### src/rtl/bram_result_reader_if.sv
// BRAM1 read port and result stream grouped as one bundle.
// master is the reader's view; slave is the memory/sink view.
interface bram_result_reader_if #(
    parameter int unsigned DWIDTH = 32,
    parameter int unsigned AWIDTH = 8
);
    logic [AWIDTH-1:0] addr_b1_o;
    logic              ce_b1_o;
    logic              we_b1_o;
    logic [DWIDTH-1:0] d_b1_o;
    logic [DWIDTH-1:0] q_b1_i;

    logic              m_valid_o;
    logic              m_ready_i;
    logic [DWIDTH-1:0] m_data_o;
    logic              m_last_o;

    modport master (
        output addr_b1_o,
        output ce_b1_o,
        output we_b1_o,
        output d_b1_o,
        input  q_b1_i,
        output m_valid_o,
        input  m_ready_i,
        output m_data_o,
        output m_last_o
    );

    modport slave (
        input  addr_b1_o,
        input  ce_b1_o,
        input  we_b1_o,
        input  d_b1_o,
        output q_b1_i,
        input  m_valid_o,
        output m_ready_i,
        input  m_data_o,
        input  m_last_o
    );
endinterface

### src/rtl/bram_result_reader.sv
// Drains drain_count_i rows from BRAM1 (address 0 upward) onto a valid/ready stream.
// Optional stall counter port enabled by defining BRAM_READER_STALL_CNT_EN.
module bram_result_reader #(
    parameter int unsigned CNT_BIT  = 31,
    parameter int unsigned DWIDTH   = 32,
    parameter int unsigned AWIDTH   = 8,
    parameter int unsigned MEM_SIZE = 256
) (
    input  logic               clk,
    input  logic               reset_n,
    input  logic               start_drain_i,
    input  logic [CNT_BIT-1:0] drain_count_i,
    output logic               idle_o,
    output logic               run_o,
    output logic               done_o,
`ifdef BRAM_READER_STALL_CNT_EN
    output logic [CNT_BIT-1:0] stall_cnt_o,
`endif
    bram_result_reader_if.master bus
);

    if (MEM_SIZE > (1 << AWIDTH)) begin : g_mem_size_check
        $error("MEM_SIZE exceeds the BRAM1 address space");
    end

    typedef enum logic [1:0] {
        StIdle,
        StRun,
        StDone
    } state_e;

    state_e state_q, state_d;

    logic [CNT_BIT-1:0] count_q;
    logic [CNT_BIT-1:0] issue_cnt_q;
    logic [CNT_BIT-1:0] beat_cnt_q;
    logic               inflight_q;

    // Two-entry output buffer: one slot for the row on the wire, one for the row in flight.
    logic [DWIDTH-1:0]  buf_mem_q [2];
    logic               rd_ptr_q;
    logic               wr_ptr_q;
    logic [1:0]         buf_cnt_q;
    logic [1:0]         buf_cnt_d;

    logic               start_ok;
    logic               push;
    logic               pop;
    logic               issue;
    logic               last_beat;
    logic               buf_valid;
    logic [2:0]         occupancy;

    assign start_ok  = (state_q == StIdle) && start_drain_i;
    assign buf_valid = (buf_cnt_q != 2'd0);
    assign push      = inflight_q;
    assign pop       = buf_valid && bus.m_ready_i;
    assign last_beat = (beat_cnt_q == (count_q - {{(CNT_BIT-1){1'b0}}, 1'b1}));

    // Rows already buffered plus the one returning, minus the one leaving this cycle.
    assign occupancy = {1'b0, buf_cnt_q} + {2'b00, inflight_q} - {2'b00, pop};
    assign issue     = (state_q == StRun) && (issue_cnt_q < count_q) && (occupancy < 3'd2);

    assign buf_cnt_d = buf_cnt_q + {1'b0, push} - {1'b0, pop};

    always_comb begin
        state_d = state_q;
        unique case (state_q)
            StIdle: begin
                if (start_drain_i) begin
                    state_d = (drain_count_i != '0) ? StRun : StDone;
                end
            end
            StRun: begin
                if (pop && last_beat) begin
                    state_d = StDone;
                end
            end
            StDone:  state_d = StIdle;
            default: state_d = StIdle;
        endcase
    end

    always_ff @(posedge clk or negedge reset_n) begin
        if (!reset_n) begin
            state_q <= StIdle;
        end else begin
            state_q <= state_d;
        end
    end

    always_ff @(posedge clk or negedge reset_n) begin
        if (!reset_n) begin
            count_q     <= '0;
            issue_cnt_q <= '0;
            beat_cnt_q  <= '0;
            inflight_q  <= 1'b0;
        end else begin
            inflight_q <= issue;
            if (start_ok) begin
                count_q     <= drain_count_i;
                issue_cnt_q <= '0;
                beat_cnt_q  <= '0;
            end else begin
                if (issue) begin
                    issue_cnt_q <= issue_cnt_q + {{(CNT_BIT-1){1'b0}}, 1'b1};
                end
                if (pop) begin
                    beat_cnt_q <= beat_cnt_q + {{(CNT_BIT-1){1'b0}}, 1'b1};
                end
            end
        end
    end

    always_ff @(posedge clk or negedge reset_n) begin
        if (!reset_n) begin
            buf_mem_q[0] <= '0;
            buf_mem_q[1] <= '0;
            rd_ptr_q     <= 1'b0;
            wr_ptr_q     <= 1'b0;
            buf_cnt_q    <= 2'd0;
        end else begin
            if (push) begin
                buf_mem_q[wr_ptr_q] <= bus.q_b1_i;
                wr_ptr_q            <= ~wr_ptr_q;
            end
            if (pop) begin
                rd_ptr_q <= ~rd_ptr_q;
            end
            buf_cnt_q <= buf_cnt_d;
        end
    end

`ifdef BRAM_READER_STALL_CNT_EN
    logic [CNT_BIT-1:0] stall_cnt_q;

    always_ff @(posedge clk or negedge reset_n) begin
        if (!reset_n) begin
            stall_cnt_q <= '0;
        end else if (start_ok) begin
            stall_cnt_q <= '0;
        end else if ((state_q == StRun) && buf_valid && !bus.m_ready_i &&
                     (stall_cnt_q != '1)) begin
            stall_cnt_q <= stall_cnt_q + {{(CNT_BIT-1){1'b0}}, 1'b1};
        end
    end

    assign stall_cnt_o = stall_cnt_q;
`endif

    assign idle_o = (state_q == StIdle);
    assign run_o  = (state_q == StRun);
    assign done_o = (state_q == StDone);

    assign bus.ce_b1_o   = issue;
    assign bus.addr_b1_o = issue ? issue_cnt_q[AWIDTH-1:0] : '0;
    assign bus.we_b1_o   = 1'b0;
    assign bus.d_b1_o    = '0;

    assign bus.m_valid_o = buf_valid;
    assign bus.m_data_o  = buf_valid ? buf_mem_q[rd_ptr_q] : '0;
    assign bus.m_last_o  = buf_valid && last_beat;

endmodule

### src/flat_wrapper.sv
// flat-port wrapper written by rule: the top's interface ports become plain ports
module bram_result_reader_flat 
#(
    parameter int unsigned CNT_BIT  = 31,
    parameter int unsigned DWIDTH   = 32,
    parameter int unsigned AWIDTH   = 8,
    parameter int unsigned MEM_SIZE = 256
)
  (clk, reset_n, start_drain_i, drain_count_i, idle_o, run_o, done_o, bus_addr_b1_o, bus_ce_b1_o, bus_we_b1_o, bus_d_b1_o, bus_q_b1_i, bus_m_valid_o, bus_m_ready_i, bus_m_data_o, bus_m_last_o);
  bram_result_reader_if #(.DWIDTH(DWIDTH), .AWIDTH(AWIDTH)) bus_i ();
  input  logic clk;
  input  logic reset_n;
  input  logic start_drain_i;
  input  logic [CNT_BIT-1:0] drain_count_i;
  output logic idle_o;
  output logic run_o;
  output logic done_o;
  output wire logic [$bits(bus_i.addr_b1_o)-1:0] bus_addr_b1_o;
  output wire logic [$bits(bus_i.ce_b1_o)-1:0] bus_ce_b1_o;
  output wire logic [$bits(bus_i.we_b1_o)-1:0] bus_we_b1_o;
  output wire logic [$bits(bus_i.d_b1_o)-1:0] bus_d_b1_o;
  input wire logic [$bits(bus_i.q_b1_i)-1:0] bus_q_b1_i;
  output wire logic [$bits(bus_i.m_valid_o)-1:0] bus_m_valid_o;
  input wire logic [$bits(bus_i.m_ready_i)-1:0] bus_m_ready_i;
  output wire logic [$bits(bus_i.m_data_o)-1:0] bus_m_data_o;
  output wire logic [$bits(bus_i.m_last_o)-1:0] bus_m_last_o;
  assign bus_addr_b1_o = bus_i.addr_b1_o;
  assign bus_ce_b1_o = bus_i.ce_b1_o;
  assign bus_we_b1_o = bus_i.we_b1_o;
  assign bus_d_b1_o = bus_i.d_b1_o;
  assign bus_i.q_b1_i = bus_q_b1_i;
  assign bus_m_valid_o = bus_i.m_valid_o;
  assign bus_i.m_ready_i = bus_m_ready_i;
  assign bus_m_data_o = bus_i.m_data_o;
  assign bus_m_last_o = bus_i.m_last_o;
  bram_result_reader #(.CNT_BIT(CNT_BIT), .DWIDTH(DWIDTH), .AWIDTH(AWIDTH), .MEM_SIZE(MEM_SIZE)) u_core (.clk(clk), .reset_n(reset_n), .start_drain_i(start_drain_i), .drain_count_i(drain_count_i), .idle_o(idle_o), .run_o(run_o), .done_o(done_o), .bus(bus_i));
endmodule
### config.mk
export PLATFORM = ihp-sg13g2
export DESIGN_NAME = bram_result_reader_flat
export DESIGN_NICKNAME = d
export VERILOG_FILES = /design/src/rtl/bram_result_reader_if.sv /design/src/rtl/bram_result_reader.sv /design/src/flat_wrapper.sv
export SDC_FILE = /design/constraint.sdc
export NUM_CORES = 1
export LEC_CHECK = 0
export BUFFER_PORTS_ARGS = -buffer_cell sg13g2_buf_2
export CORE_MARGIN = 25
export CORE_UTILIZATION = 40
export CTS_CLUSTER_SIZE = 5
export DETAILED_ROUTE_END_ITERATION = 8
export PLACE_DENSITY_LB_ADDON = 0.2
export SYNTH_ARGS = -nofsm -noshare
export SYNTH_HDL_FRONTEND = slang
export SYNTH_SLANG_ARGS = --single-unit
### constraint.sdc
create_clock -name clk -period 1.7 [get_ports clk]
set_input_delay 0 -clock clk [delete_from_list [all_inputs] [get_ports clk]]
set_output_delay 0 -clock clk [all_outputs]
set_load 0.005 [all_outputs]
# Yosys cells after proc, flatten, opt, wreduce, memory -nomap -nowiden
# Index checks and enable logic that the tools add are counted.
# Widths: inputs -> output; s select.
# totals
output_inout_bits,79
ff_bits,164
inputBits,67
elab_cells,60
# classes
n_lt_le_gt_ge,5
addsub,7
reduce_logical,13
eq_ne,5
bitwise_logic,4
muxes,16
# ops
op,n
$mux 32,5
$mux 31,4
$bwmux 64,1
$add 31x1->31 const B,2
$demux 32 s1,1
$eq 31x31->1,1
$lt 31x31->1,1
$reduce_bool 31->1,1
$sub 31x1->31 const B,1
$mux 8,1
$logic_and 1x1->1,7
$mux 2,3
$reduce_bool 2->1,3
$ge 2x2->1 const B,2
$not 1->2,2
$pmux 2 s2,1
$add 2x1->3,1
$lt 3x2->1 const B,1
$sub 3x1->3,1
$add 2x1->2,1
$eq 2x1->1 const B,1
$eq 2x2->1 const B,1
$logic_not 2->1,1
$lt 2x1->1 const B,1
5 further kinds,6

# Longest topological paths before layout
# Gate-level depths: netlist of the first run.
# logic_depth
word_depth,7
ltp_mapped,12
mapped_depth_nobuf,9

# Least setup slack after synthesis of the first run
# No wires, ideal clock.
# synth_path
kind,register -> register
startpoint,reg u_core.count_q[3]
endpoint,reg u_core.state_q[1]
path_stages_with_launch,11
path_buffers,2
required_ps,1583
arrival_time_ps,1595
setup_slack_ps,-12
synth_period_minus_slack_ps,1712
setup_time_ps,117
cell_sequence,dfrbpq_1 buf_8 nor4_2 nand4_1 buf_4 nor4_2 xnor2_1 a221oi_1 nand4_1 nor4_2 a21o_1
# synth_via
elab_chain_cells,5
# synth_lines
element,line,rtl
from (decl),bram_result_reader.sv:34,logic [CNT_BIT-1:0] count_q;
from (signal assigned),bram_result_reader.sv:101,count_q <= drain_count_i;
$sub 31x1->31,bram_result_reader.sv:58,"assign last_beat = (beat_cnt_q == (count_q - {{(CNT_BIT-1){1'b0}}, 1'b1}));"
$eq 31x31->1,bram_result_reader.sv:58,
$logic_and 1x1->1,bram_result_reader.sv:75,if (pop && last_beat) begin
$ne 2x1->1 (no line),--,
$reduce_and 2->1 (no line),--,
to (signal assigned),bram_result_reader.sv:86,state_q <= StIdle;
to (signal assigned),bram_result_reader.sv:88,state_q <= state_d;
to (decl),bram_result_reader.sv:32,"state_e state_q, state_d;"
# No other way between the ends.
# A chain may end at the register's enable or synchronous reset.

# Worst setup path in the final report of the first run
# layout_path
startpoint,reg u_core.count_q[2]
endpoint,out bus_m_last_o
# layout_via
elab_chain_cells,3
# layout_lines
element,line,rtl
$sub 31x1->31,bram_result_reader.sv:58,
$eq 31x31->1,bram_result_reader.sv:58,
$logic_and 1x1->1,bram_result_reader.sv:162,assign bus.m_last_o = buf_valid && last_beat;
to (decl),flat_wrapper.sv:26,output wire logic [$bits(bus_i.m_last_o)-1:0] bus_m_last_o;
# No other way between the ends.

==> qor.yml, run 1 <==
htreeDepth: 5
synth_compound_gate_area_share_pct: 8.04
grt_pass1_vias: 8724
power.density_mw_per_mm2: 660
synthMuxAreaShare_pct: 10.1
hold_slack_ns: 0.157
start_util_pct: 40.5
outcome: "finished, violations left"
grt_pass1_wl_mm: 61.1
netlist_instances: 1083
die_h_um: 260
clk_pin_slew_ns: 0.03
core_area_sq_mm: 0.0435
ys_warn_count: 1
ios: 146
r2r-start: "u_core.count_q[28]$_DFFE_PN0P_"
synth_area_leaders: "dfrbpq_1 (46%), mux2_1 (9.8%), buf_1 (4.3%)"
area.growth.synth_to_final_pct: 30.9
pre_cts_ws_ns: -0.0582
violations: "max-fanout violations, negative setup slack"
reg2reg_depth: 13
synth_area_sq_mm: 0.0176
clockBufferDepth: 3
synth_common_cells: "dfrbpq_1 (164), buf_1 (105), mux2_1 (95), nand2_1 (83), nor2_1 (79)"
relSlewSlack_pct: 84.2
hold_class: "in -> reg"
port_buffers: 112
p_leak_nw: 1440
die_x_um: 260
whs_endpoint: "u_core.issue_cnt_q[7]$_DFFE_PN0P_"
gp_congestion: 0.546
yosysMostFrequentCell: "dfrbpq_1"
cts_tree: "done"
antenna_found_initial: 0
drv_fanout: 1
dpl.hpwl_mm: 31.5
cp_max_fo: 4
maxCapViolations: 0
grt_usage_pct: 7.69
cts_sinks: 164
yosysSeqAreaShare_pct: 45.5
min_from: "start_drain_i"
crit_arrival_ns: 2.04
ys_types: 36
yosys.area_share.simple_pct: 22.6
setup_violations: 41
grt_max_degree: 17
fin_nets: 1537
rows: 55
n_antenna_cell: 0
hold_depth: 5
drive_gt1_share_pct: 18.1
worst_slew_pin_slew_ns: 0.395
finalMaxSlewViolations: 0
via_count: 8615
crit_type: "reg -> out"
cts_buffers: 49
wl_per_cell_um: 27.5
grt.overflow.total: 0
rsz0062_at_grt: "yes"
vias_per_cell: 5.85
die-area_sq_mm: 0.0676
ff2ff_setup_slack_ns: -0.21
worstPathRequired_ns: 1.70
drt_iter0_markers: 364
final_antenna_net_count: 0
clk_latency_ns: 0.37
min_period_over_period_pct: 120
rr_endpoint: "u_core.issue_cnt_q[4]$_DFFE_PN0P_"
worst_clock_skew_ns: 0.00738
synth_top_flop_cell: "dfrbpq_1"
hold_violations: 0
max_freq_mhz: 491
finalWorstSetupSlack_ns: -0.336
synth_comb_area_leader: "simple AND/OR/NAND/NOR gates"
syn_area_per_cell_sq_um: 16.3
fin_setup_tns_ns: -5.89
drc_errors: 0
cts-root-buf: "buf_8"
firstDrtPassIters: 5
synth.top_cell.area_share_pct: 45.5
n_tap_cell: 0
synth_xor_xnor_area_share_pct: 5.92
postLayoutCoreUtil_pct: 53.1
wl_mm: 40.4
vdd_ir_drop_max_v: 0.0193
finalCriticalPeriod_ns: 2.04
ys_seq_elements: 164
post-synth-top-area-cell: "dfrbpq_1"
start_kind: "flop"
crit_path_end_kind: "output pin"
repair_timing:
action                                  4_1_cts  5_1_grt
resized for setup                            52       48
hold buffers                                 65        0
pin swaps                                    31       28
endpoints found under the hold margin       101        0
endpoints found under the setup margin       23       45
setup buffers                                34       14
registers in the layout (all words and copies together) (netlist names):
| register | count |
|---|---|
| u_core.rd_ptr_q | 1 |
| u_core.buf_mem_q | 64 |
| u_core.count_q | 31 |
| u_core.state_q | 2 |
| u_core.issue_cnt_q | 31 |
| u_core.buf_cnt_q | 2 |
| u_core.beat_cnt_q | 31 |
| u_core.inflight_q | 1 |
| u_core.wr_ptr_q | 1 |
metal layers:
metal | up-vias | wire length, um | part of all wire (%) | global-route usage (%)
Metal1 | 4542 | - | - | -
Metal2 | 3928 | 22300 | 55 | 19.5
Metal3 | 145 | 17100 | 42 | 11.8
Metal4 | 0 | 1030 | 2.5 | 0.265
Metal5 | - | 0 | 0 | 0
power breakdown:
group,switching (mW),internal (mW)
sequential,0.381,6.61
combinational,1.76,2.38
clock,1.31,2.80
total,3.45,11.8
kinds of logic after synthesis:
logic type / Yosys count
flip-flops: 164
buffers and inverters: 169
multiplexers: 97
AO/OA/AOI/OAI: 142
other: 1
XOR/XNOR: 72
AND/OR/NAND/NOR: 438
stage by stage:
step | cells | instance area (sq um) | power (mW)
floorplan | 1115 | 17900 | 9.16
global placement | 1327 | 19600 | 10.5
detailed placement | 1327 | 19600 | 10.6
CTS | 1467 | 22700 | 15.1
global route | 1472 | 23100 | 16.0
finish | 1472 | 23100 | 15.2
area by class of cell:
type | instances | area [sq um]
Fill cell | 2429 | 20400
Multi-Input combinational cell | 749 | 8430
Tie cell | 33 | 240
Clock buffer | 49 | 1500
Sequential cell | 164 | 8050
Timing Repair Buffer | 438 | 4650
Clock inverter | 4 | 21.8
Inverter | 35 | 191
layout by cell type, fill, tap and decap left out, drive strengths merged, types with 10 or more instances in the layout:
cell / synthesis / layout
a21o: 12 / 12
a21oi: 61 / 61
a221oi: 14 / 14
and2: 26 / 26
and4: 11 / 11
buf: 134 / 422
dfrbpq: 164 / 164
dlygate4sd3: 0 / 65
inv: 35 / 39
mux2: 96 / 96
nand2: 83 / 83
nand2b: 59 / 59
nand3: 45 / 45
nand4: 30 / 30
nor2: 80 / 80
nor2b: 28 / 28
nor3: 17 / 17
nor4: 25 / 25
o21ai: 49 / 49
or3: 10 / 10
tielo: 1 / 33
xnor2: 40 / 40
xor2: 32 / 32
how the worst max path moves through the flow:
stage                                         startpoint                                  to  slack (ns)  depth (start not counted)
after floorplan            u_core.count_q[3]$_DFFE_PN0P_       u_core.state_q[1]$_DFFE_PN0P_       -0.01                         10
after global placement    u_core.count_q[25]$_DFFE_PN0P_  u_core.issue_cnt_q[14]$_DFFE_PN0P_       -0.04                          9
after detailed placement   u_core.count_q[3]$_DFFE_PN0P_       u_core.state_q[1]$_DFFE_PN0P_       -0.06                          9
after CTS                  u_core.count_q[0]$_DFFE_PN0P_                        bus_m_last_o       -0.38                         10
after global routing       u_core.count_q[0]$_DFFE_PN0P_                        bus_m_last_o       -0.53                         11
final                      u_core.count_q[2]$_DFFE_PN0P_                        bus_m_last_o       -0.34                         10
critical path, stage by stage (launching register included):
cell and delay [ns]:
dfrbpq_2 0.19, nor4_2 0.19, buf_1 0.12, and4_1 0.21, nand4_1 0.12, and2_1 0.11, a221oi_1 0.21, nand4_1 0.18
nor4_2 0.15, buf_2 0.12, buf_2 0.08
(Power assumes the default switching activity.)
==> run 2, diff against run 1 <==
HOLD_SLACK_MARGIN = 0.1   (was default)
clock period = 2.4 ns   (was 1.7 ns; I/O delays follow)
==> run 2 against run 1 <==
The run ends with max-fanout violations unresolved; worst hold slack gained 0.028 ns; combinational power is 42% lower; final cell count is 11% lower; global-route usage is 0.17 points lower; first-iteration DRC count down 10%; non-clock buffer count fell by 160; register-to-register slack improved by 0.57 ns; clock skew up 0.013 ns; critical path depth increased by 1; clock-buffer cell count did not move.
==> qor.yml, run 2 (synthesis gave the netlist of run 1 again) <==
n_tap_cell: 0
vdd_ir_drop_max_v: 0.00891
final_common_cell: "dfrbpq_1"
r2r-start: "u_core.count_q[1]$_DFFE_PN0P_"
crit_path_end_kind: "output pin"
globalRoutemetal2Util_pct: 19.1
hold_slack_ns: 0.185
drv_fanout: 1
largest_reg_flops: 64
outcome: "finished, violations left"
clk_latency_ns: 0.38
firstDrtPassIters: 4
wl_per_cell_um: 30.0
grt.overflow.total: 0
cts-root-buf: "buf_8"
final_cell_mix: "dfrbpq_1 (162), buf_2 (119), mux2_1 (95), buf_1 (89), nand2_1 (83)"
htreeDepth: 5
min_period_over_period_pct: 91.7
grt_usage_pct: 7.52
crit_type: "reg -> out"
gp_congestion: 0.554
worst_slew_pin_slew_ns: 0.588
whs_endpoint: "u_core.buf_mem_q[46]$_DFFE_PN0P_"
cts_tree: "done"
wl_mm: 39.3
cts_buffers: 49
hold_violations: 0
worst_clock_skew_ns: 0.0207
metal2_length_mm: 21.3
metal3_length_mm: 17.1
finalWorstSetupSlack_ns: 0.200
cp_max_fo: 8
die_h_um: 260
drc_errors: 0
grt-busiest-layer: "Metal2"
dpl.hpwl_mm: 30.2
drt_iter0_markers: 327
rows: 55
via_count: 8113
finalCriticalPeriod_ns: 2.20
rr_endpoint: "u_core.state_q[1]$_DFFE_PN0P_"
drive_gt1_share_pct: 14.3
start_kind: "flop"
metal4_usage_pct: 0.101
fin_nets: 1377
pre_cts_ws_ns: 0.262
grt_max_degree: 17
relSlewSlack_pct: 76.5
die_x_um: 260
grt_pass1_vias: 8400
cts_sinks: 164
finalMaxSlewViolations: 0
violations: "max-fanout violations"
die-area_sq_mm: 0.0676
hold_depth: 3
postLayoutCoreUtil_pct: 48.6
reg2reg_depth: 12
regMostFlops: "u_core.buf_mem_q"
route.metal4.wl_um: 949
fin_setup_tns_ns: 0
start_util_pct: 40.5
power_mw: 10.4
instances_no_fill: 1312
p_leak_nw: 1530
ff2ff_setup_slack_ns: 0.36
final_antenna_net_count: 0
hold_class: "in -> reg"
area.growth.synth_to_final_pct: 19.9
dp_cells: 1183
power.density_mw_per_mm2: 490
core_area_sq_mm: 0.0435
clockBufferDepth: 3
port_buffers: 112
place_area_sq_mm: 0.0184
max_freq_mhz: 455
metal3_usage_pct: 11.6
min_from: "bus_q_b1_i[14]"
vias_per_cell: 6.18
maxCapViolations: 0
antenna_found_initial: 0
crit_arrival_ns: 2.20
n_antenna_cell: 0
final_cell_area_sq_mm: 0.0212
ios: 146
grt_pass1_wl_mm: 59.9
clk_pin_slew_ns: 0.03
setup_violations: 0
worstPathRequired_ns: 2.40
run 2: changes by cell type in the layout (fill, tap and decap cells not counted), sizes merged:
| cell | delta |
|---|---|
| dlygate4sd3 | +1 |
| buf | -161 |
run 2: routing by layer:
layer | part of all wire, % | up-vias
Metal5 | 0 | -
Metal4 | 2.4 | 0
Metal3 | 43 | 139
Metal2 | 54 | 3761
Metal1 | - | 4213
run 2: cell type report:
type / count / area [sq um]
fill: 2546 / 22400
timing repair buffer: 278 / 2870
clock inverter: 4 / 21.8
inverter: 35 / 191
multi-input combinational: 749 / 8290
tie: 33 / 240
clock buffer: 49 / 1500
sequential: 164 / 8040
run 2: how the worst max path moves through the flow:
stage,startpoint,end,slack [ns],depth (start not counted)
after floorplan,u_core.count_q[3]$_DFFE_PN0P_,u_core.state_q[1]$_DFFE_PN0P_,0.69,10
after global placement,u_core.count_q[5]$_DFFE_PN0P_,bus_addr_b1_o[3],0.26,10
after detailed placement,u_core.count_q[4]$_DFFE_PN0P_,bus_addr_b1_o[3],0.26,10
after CTS,u_core.count_q[4]$_DFFE_PN0P_,bus_addr_b1_o[3],0.05,11
after global routing,u_core.count_q[0]$_DFFE_PN0P_,bus_m_last_o,-0.02,11
final,u_core.count_q[1]$_DFFE_PN0P_,bus_m_last_o,0.20,11
run 2: what timing repair did:
item                                   4_1_cts  5_1_grt
setup endpoints to repair                    9        9
setup buffers                                2        8
pin swaps                                    1        7
gates cloned                                 0        0
hold buffers                                66        0
gates resized for setup                      1       11
endpoints found under the hold margin      116        0
run 2: power by group:
group	internal (mW)	switching [mW]
Clock	1.98	0.945
Combinational	1.31	1.11
Sequential	4.68	0.325
Total	7.98	2.38
run 2: worst max-delay path: stages (launching register included):
cell and delay (ns):
dfrbpq_1 0.24, nor4_2 0.14, buf_2 0.13, nand4_1 0.15
buf_4 0.14, nor4_2 0.17, buf_1 0.12, xnor2_1 0.07
a221oi_1 0.13, nand4_1 0.20, nor4_2 0.22, buf_2 0.13
==> run 3, diff against run 2 <==
CTS_BUF_LIST = sg13g2_buf_2   (was default)
==> run 3 against run 2 <==
The run still ends with max-fanout violations unresolved; worst setup slack got worse by 0.061 ns; worst hold slack got worse by 0.027 ns; routed wire length increased by 3.8%; combinational power increased by 3%.
==> qor.yml, run 3 (synthesis gave the netlist of run 1 again) <==
outcome: "finished, violations left"
violations: "max-fanout violations"
core_area_sq_mm: 0.0435
grt.overflow.total: 0
wl_per_cell_um: 29.8
drive_gt1_share_pct: 14.2
finalMaxSlewViolations: 0
cts-root-buf: "buf_2"
metal2_length_mm: 22.5
rsz0062_at_grt: "yes"
start_kind: "flop"
power_mw: 8.56
dp_cells: 1183
maxCapViolations: 0
die_h_um: 260
antenna_found_initial: 1
metal3_length_mm: 17.3
cp_max_fo: 8
final_cell_mix: "buf_2 (170), dfrbpq_1 (156), dlygate4sd3_1 (126), mux2_1 (95), buf_1 (85)"
port_buffers: 112
crit_type: "reg -> out"
worst_clock_skew_ns: 0.0282
fin_setup_tns_ns: 0
die-area_sq_mm: 0.0676
slowest_delay_ns: 0.26
finalCriticalPeriod_ns: 2.26
area.growth.synth_to_final_pct: 19.5
die_x_um: 260
clockBufferDepth: 3
critPathBufInv: 4
critical-path-top-delay-family: "simple AND/OR/NAND/NOR gates"
max_freq_mhz: 442
min_period_over_period_pct: 94.2
wl_mm: 40.9
postLayoutCoreUtil_pct: 48.4
clk_pin_slew_ns: 0.07
cp_cell_sequence: "nor4_2 -> buf_2 -> nand4_1 -> buf_4 -> nor4_2 -> buf_2 -> nand4_1 -> nand4_1 -> nand3_1 -> nor4_2 -> buf_2"
crit_path_end_kind: "output pin"
vdd_ir_drop_max_v: 0.00998
regMostFlops: "u_core.buf_mem_q"
relSlewSlack_pct: 76.4
via_count: 8403
grt_max_degree: 17
hold_violations: 0
slowest_stage: "nor4_2"
cts_tree: "done"
crit_arrival_ns: 2.26
n_tap_cell: 0
setup_violations: 0
grt_pass1_wl_mm: 60.2
rows: 55
grt_usage_pct: 7.54
start_util_pct: 40.5
ios: 146
htreeDepth: 5
n_antenna_cell: 0
fin_nets: 1435
gp_congestion: 0.554
final_antenna_net_count: 0
clk_latency_ns: 0.44
hold_class: "in -> reg"
drv_fanout: 1
largest_reg_flops: 64
dpl.hpwl_mm: 30.2
route.metal4.wl_um: 966
cts_buffers: 49
grt_pass1_vias: 8490
cts_sinks: 164
drt_iter0_markers: 461
instances_no_fill: 1370
power.density_mw_per_mm2: 406
worst_slew_pin_slew_ns: 0.591
worstPathRequired_ns: 2.40
final_common_cell: "buf_2"
drc_errors: 0
vias_per_cell: 6.13
p_leak_nw: 1520
firstDrtPassIters: 5
[run 3: cell count changes in the layout (fill, tap and decap cells not counted), sizes merged]
cell and change:
buf -2, dlygate4sd3 +60
[run 3: through the flow]
stage                     instance area, sq um  hold WS [ns]  setup WS [ns]
final                                    21100         0.157          0.139
after CTS                                20200         0.101        0.00663
after detailed placement                 18400         0.184          0.262
after floorplan                          17900        0.0956          0.688
after global routing                     21100         0.103        -0.0608
after global placement                   18400         0.178          0.263
[run 3: worst register-to-register path, stage delays in order (launching register included)]
cell and delay (ns):
dfrbpq_2 0.24, nor4_2 0.15, buf_2 0.13, nand4_1 0.16
buf_4 0.14, nor4_2 0.19, buf_2 0.14, nand4_1 0.09
nand4_1 0.08, nand3_1 0.13, buf_1 0.11, nor4_2 0.21
a21o_1 0.16
[run 3: layer usage]
layer / vias up / share of wire, % / global-route usage (%)
Metal1: 4316 / - / -
Metal2: 3930 / 55 / 19.1
Metal3: 152 / 42 / 11.7
Metal4: 5 / 2.4 / 0.126
Metal5: - / 0.042 / 0
[run 3: worst paths after layout]
kind                                                from                                 end  slack (ns)  cells after the start
setup reg to reg           u_core.count_q[0]$_DFFE_PN0P_       u_core.state_q[1]$_DFFE_PN0P_        0.37                     12
min in group asynchronous                        reset_n  u_core.issue_cnt_q[28]$_DFFE_PN0P_        0.18                      2
hold reg to reg              u_core.rd_ptr_q$_DFFE_PN0P_         u_core.rd_ptr_q$_DFFE_PN0P_        0.29                      1
max in group asynchronous                        reset_n  u_core.issue_cnt_q[18]$_DFFE_PN0P_        1.49                      5
hold / removal                         drain_count_i[15]      u_core.count_q[15]$_DFFE_PN0P_        0.16                      3
setup / recovery           u_core.count_q[0]$_DFFE_PN0P_                        bus_m_last_o        0.14                     11
[run 3: cell type report]
class / instances / area, sq um
repair buffers: 336 / 3840
inverters: 35 / 191
multi-input cells: 749 / 8290
clock buffers: 49 / 445
fillers: 2535 / 22400
tie cells: 33 / 240
flip-flops and latches: 164 / 8050
clock inverters: 4 / 21.8
[run 3: where the power goes]
part           switching (mW)  total, mW  internal [mW]
sequential              0.329       4.97           4.65
clock                   0.690       1.10          0.409
combinational            1.13       2.49           1.36
[run 3: what timing repair did]
action,in CTS,in global routing
hold buffers,80,46
resized for setup,1,19
pin swaps,2,10
endpoints found under the setup margin,10,10
setup buffers,3,6
endpoints found under the hold margin,138,68
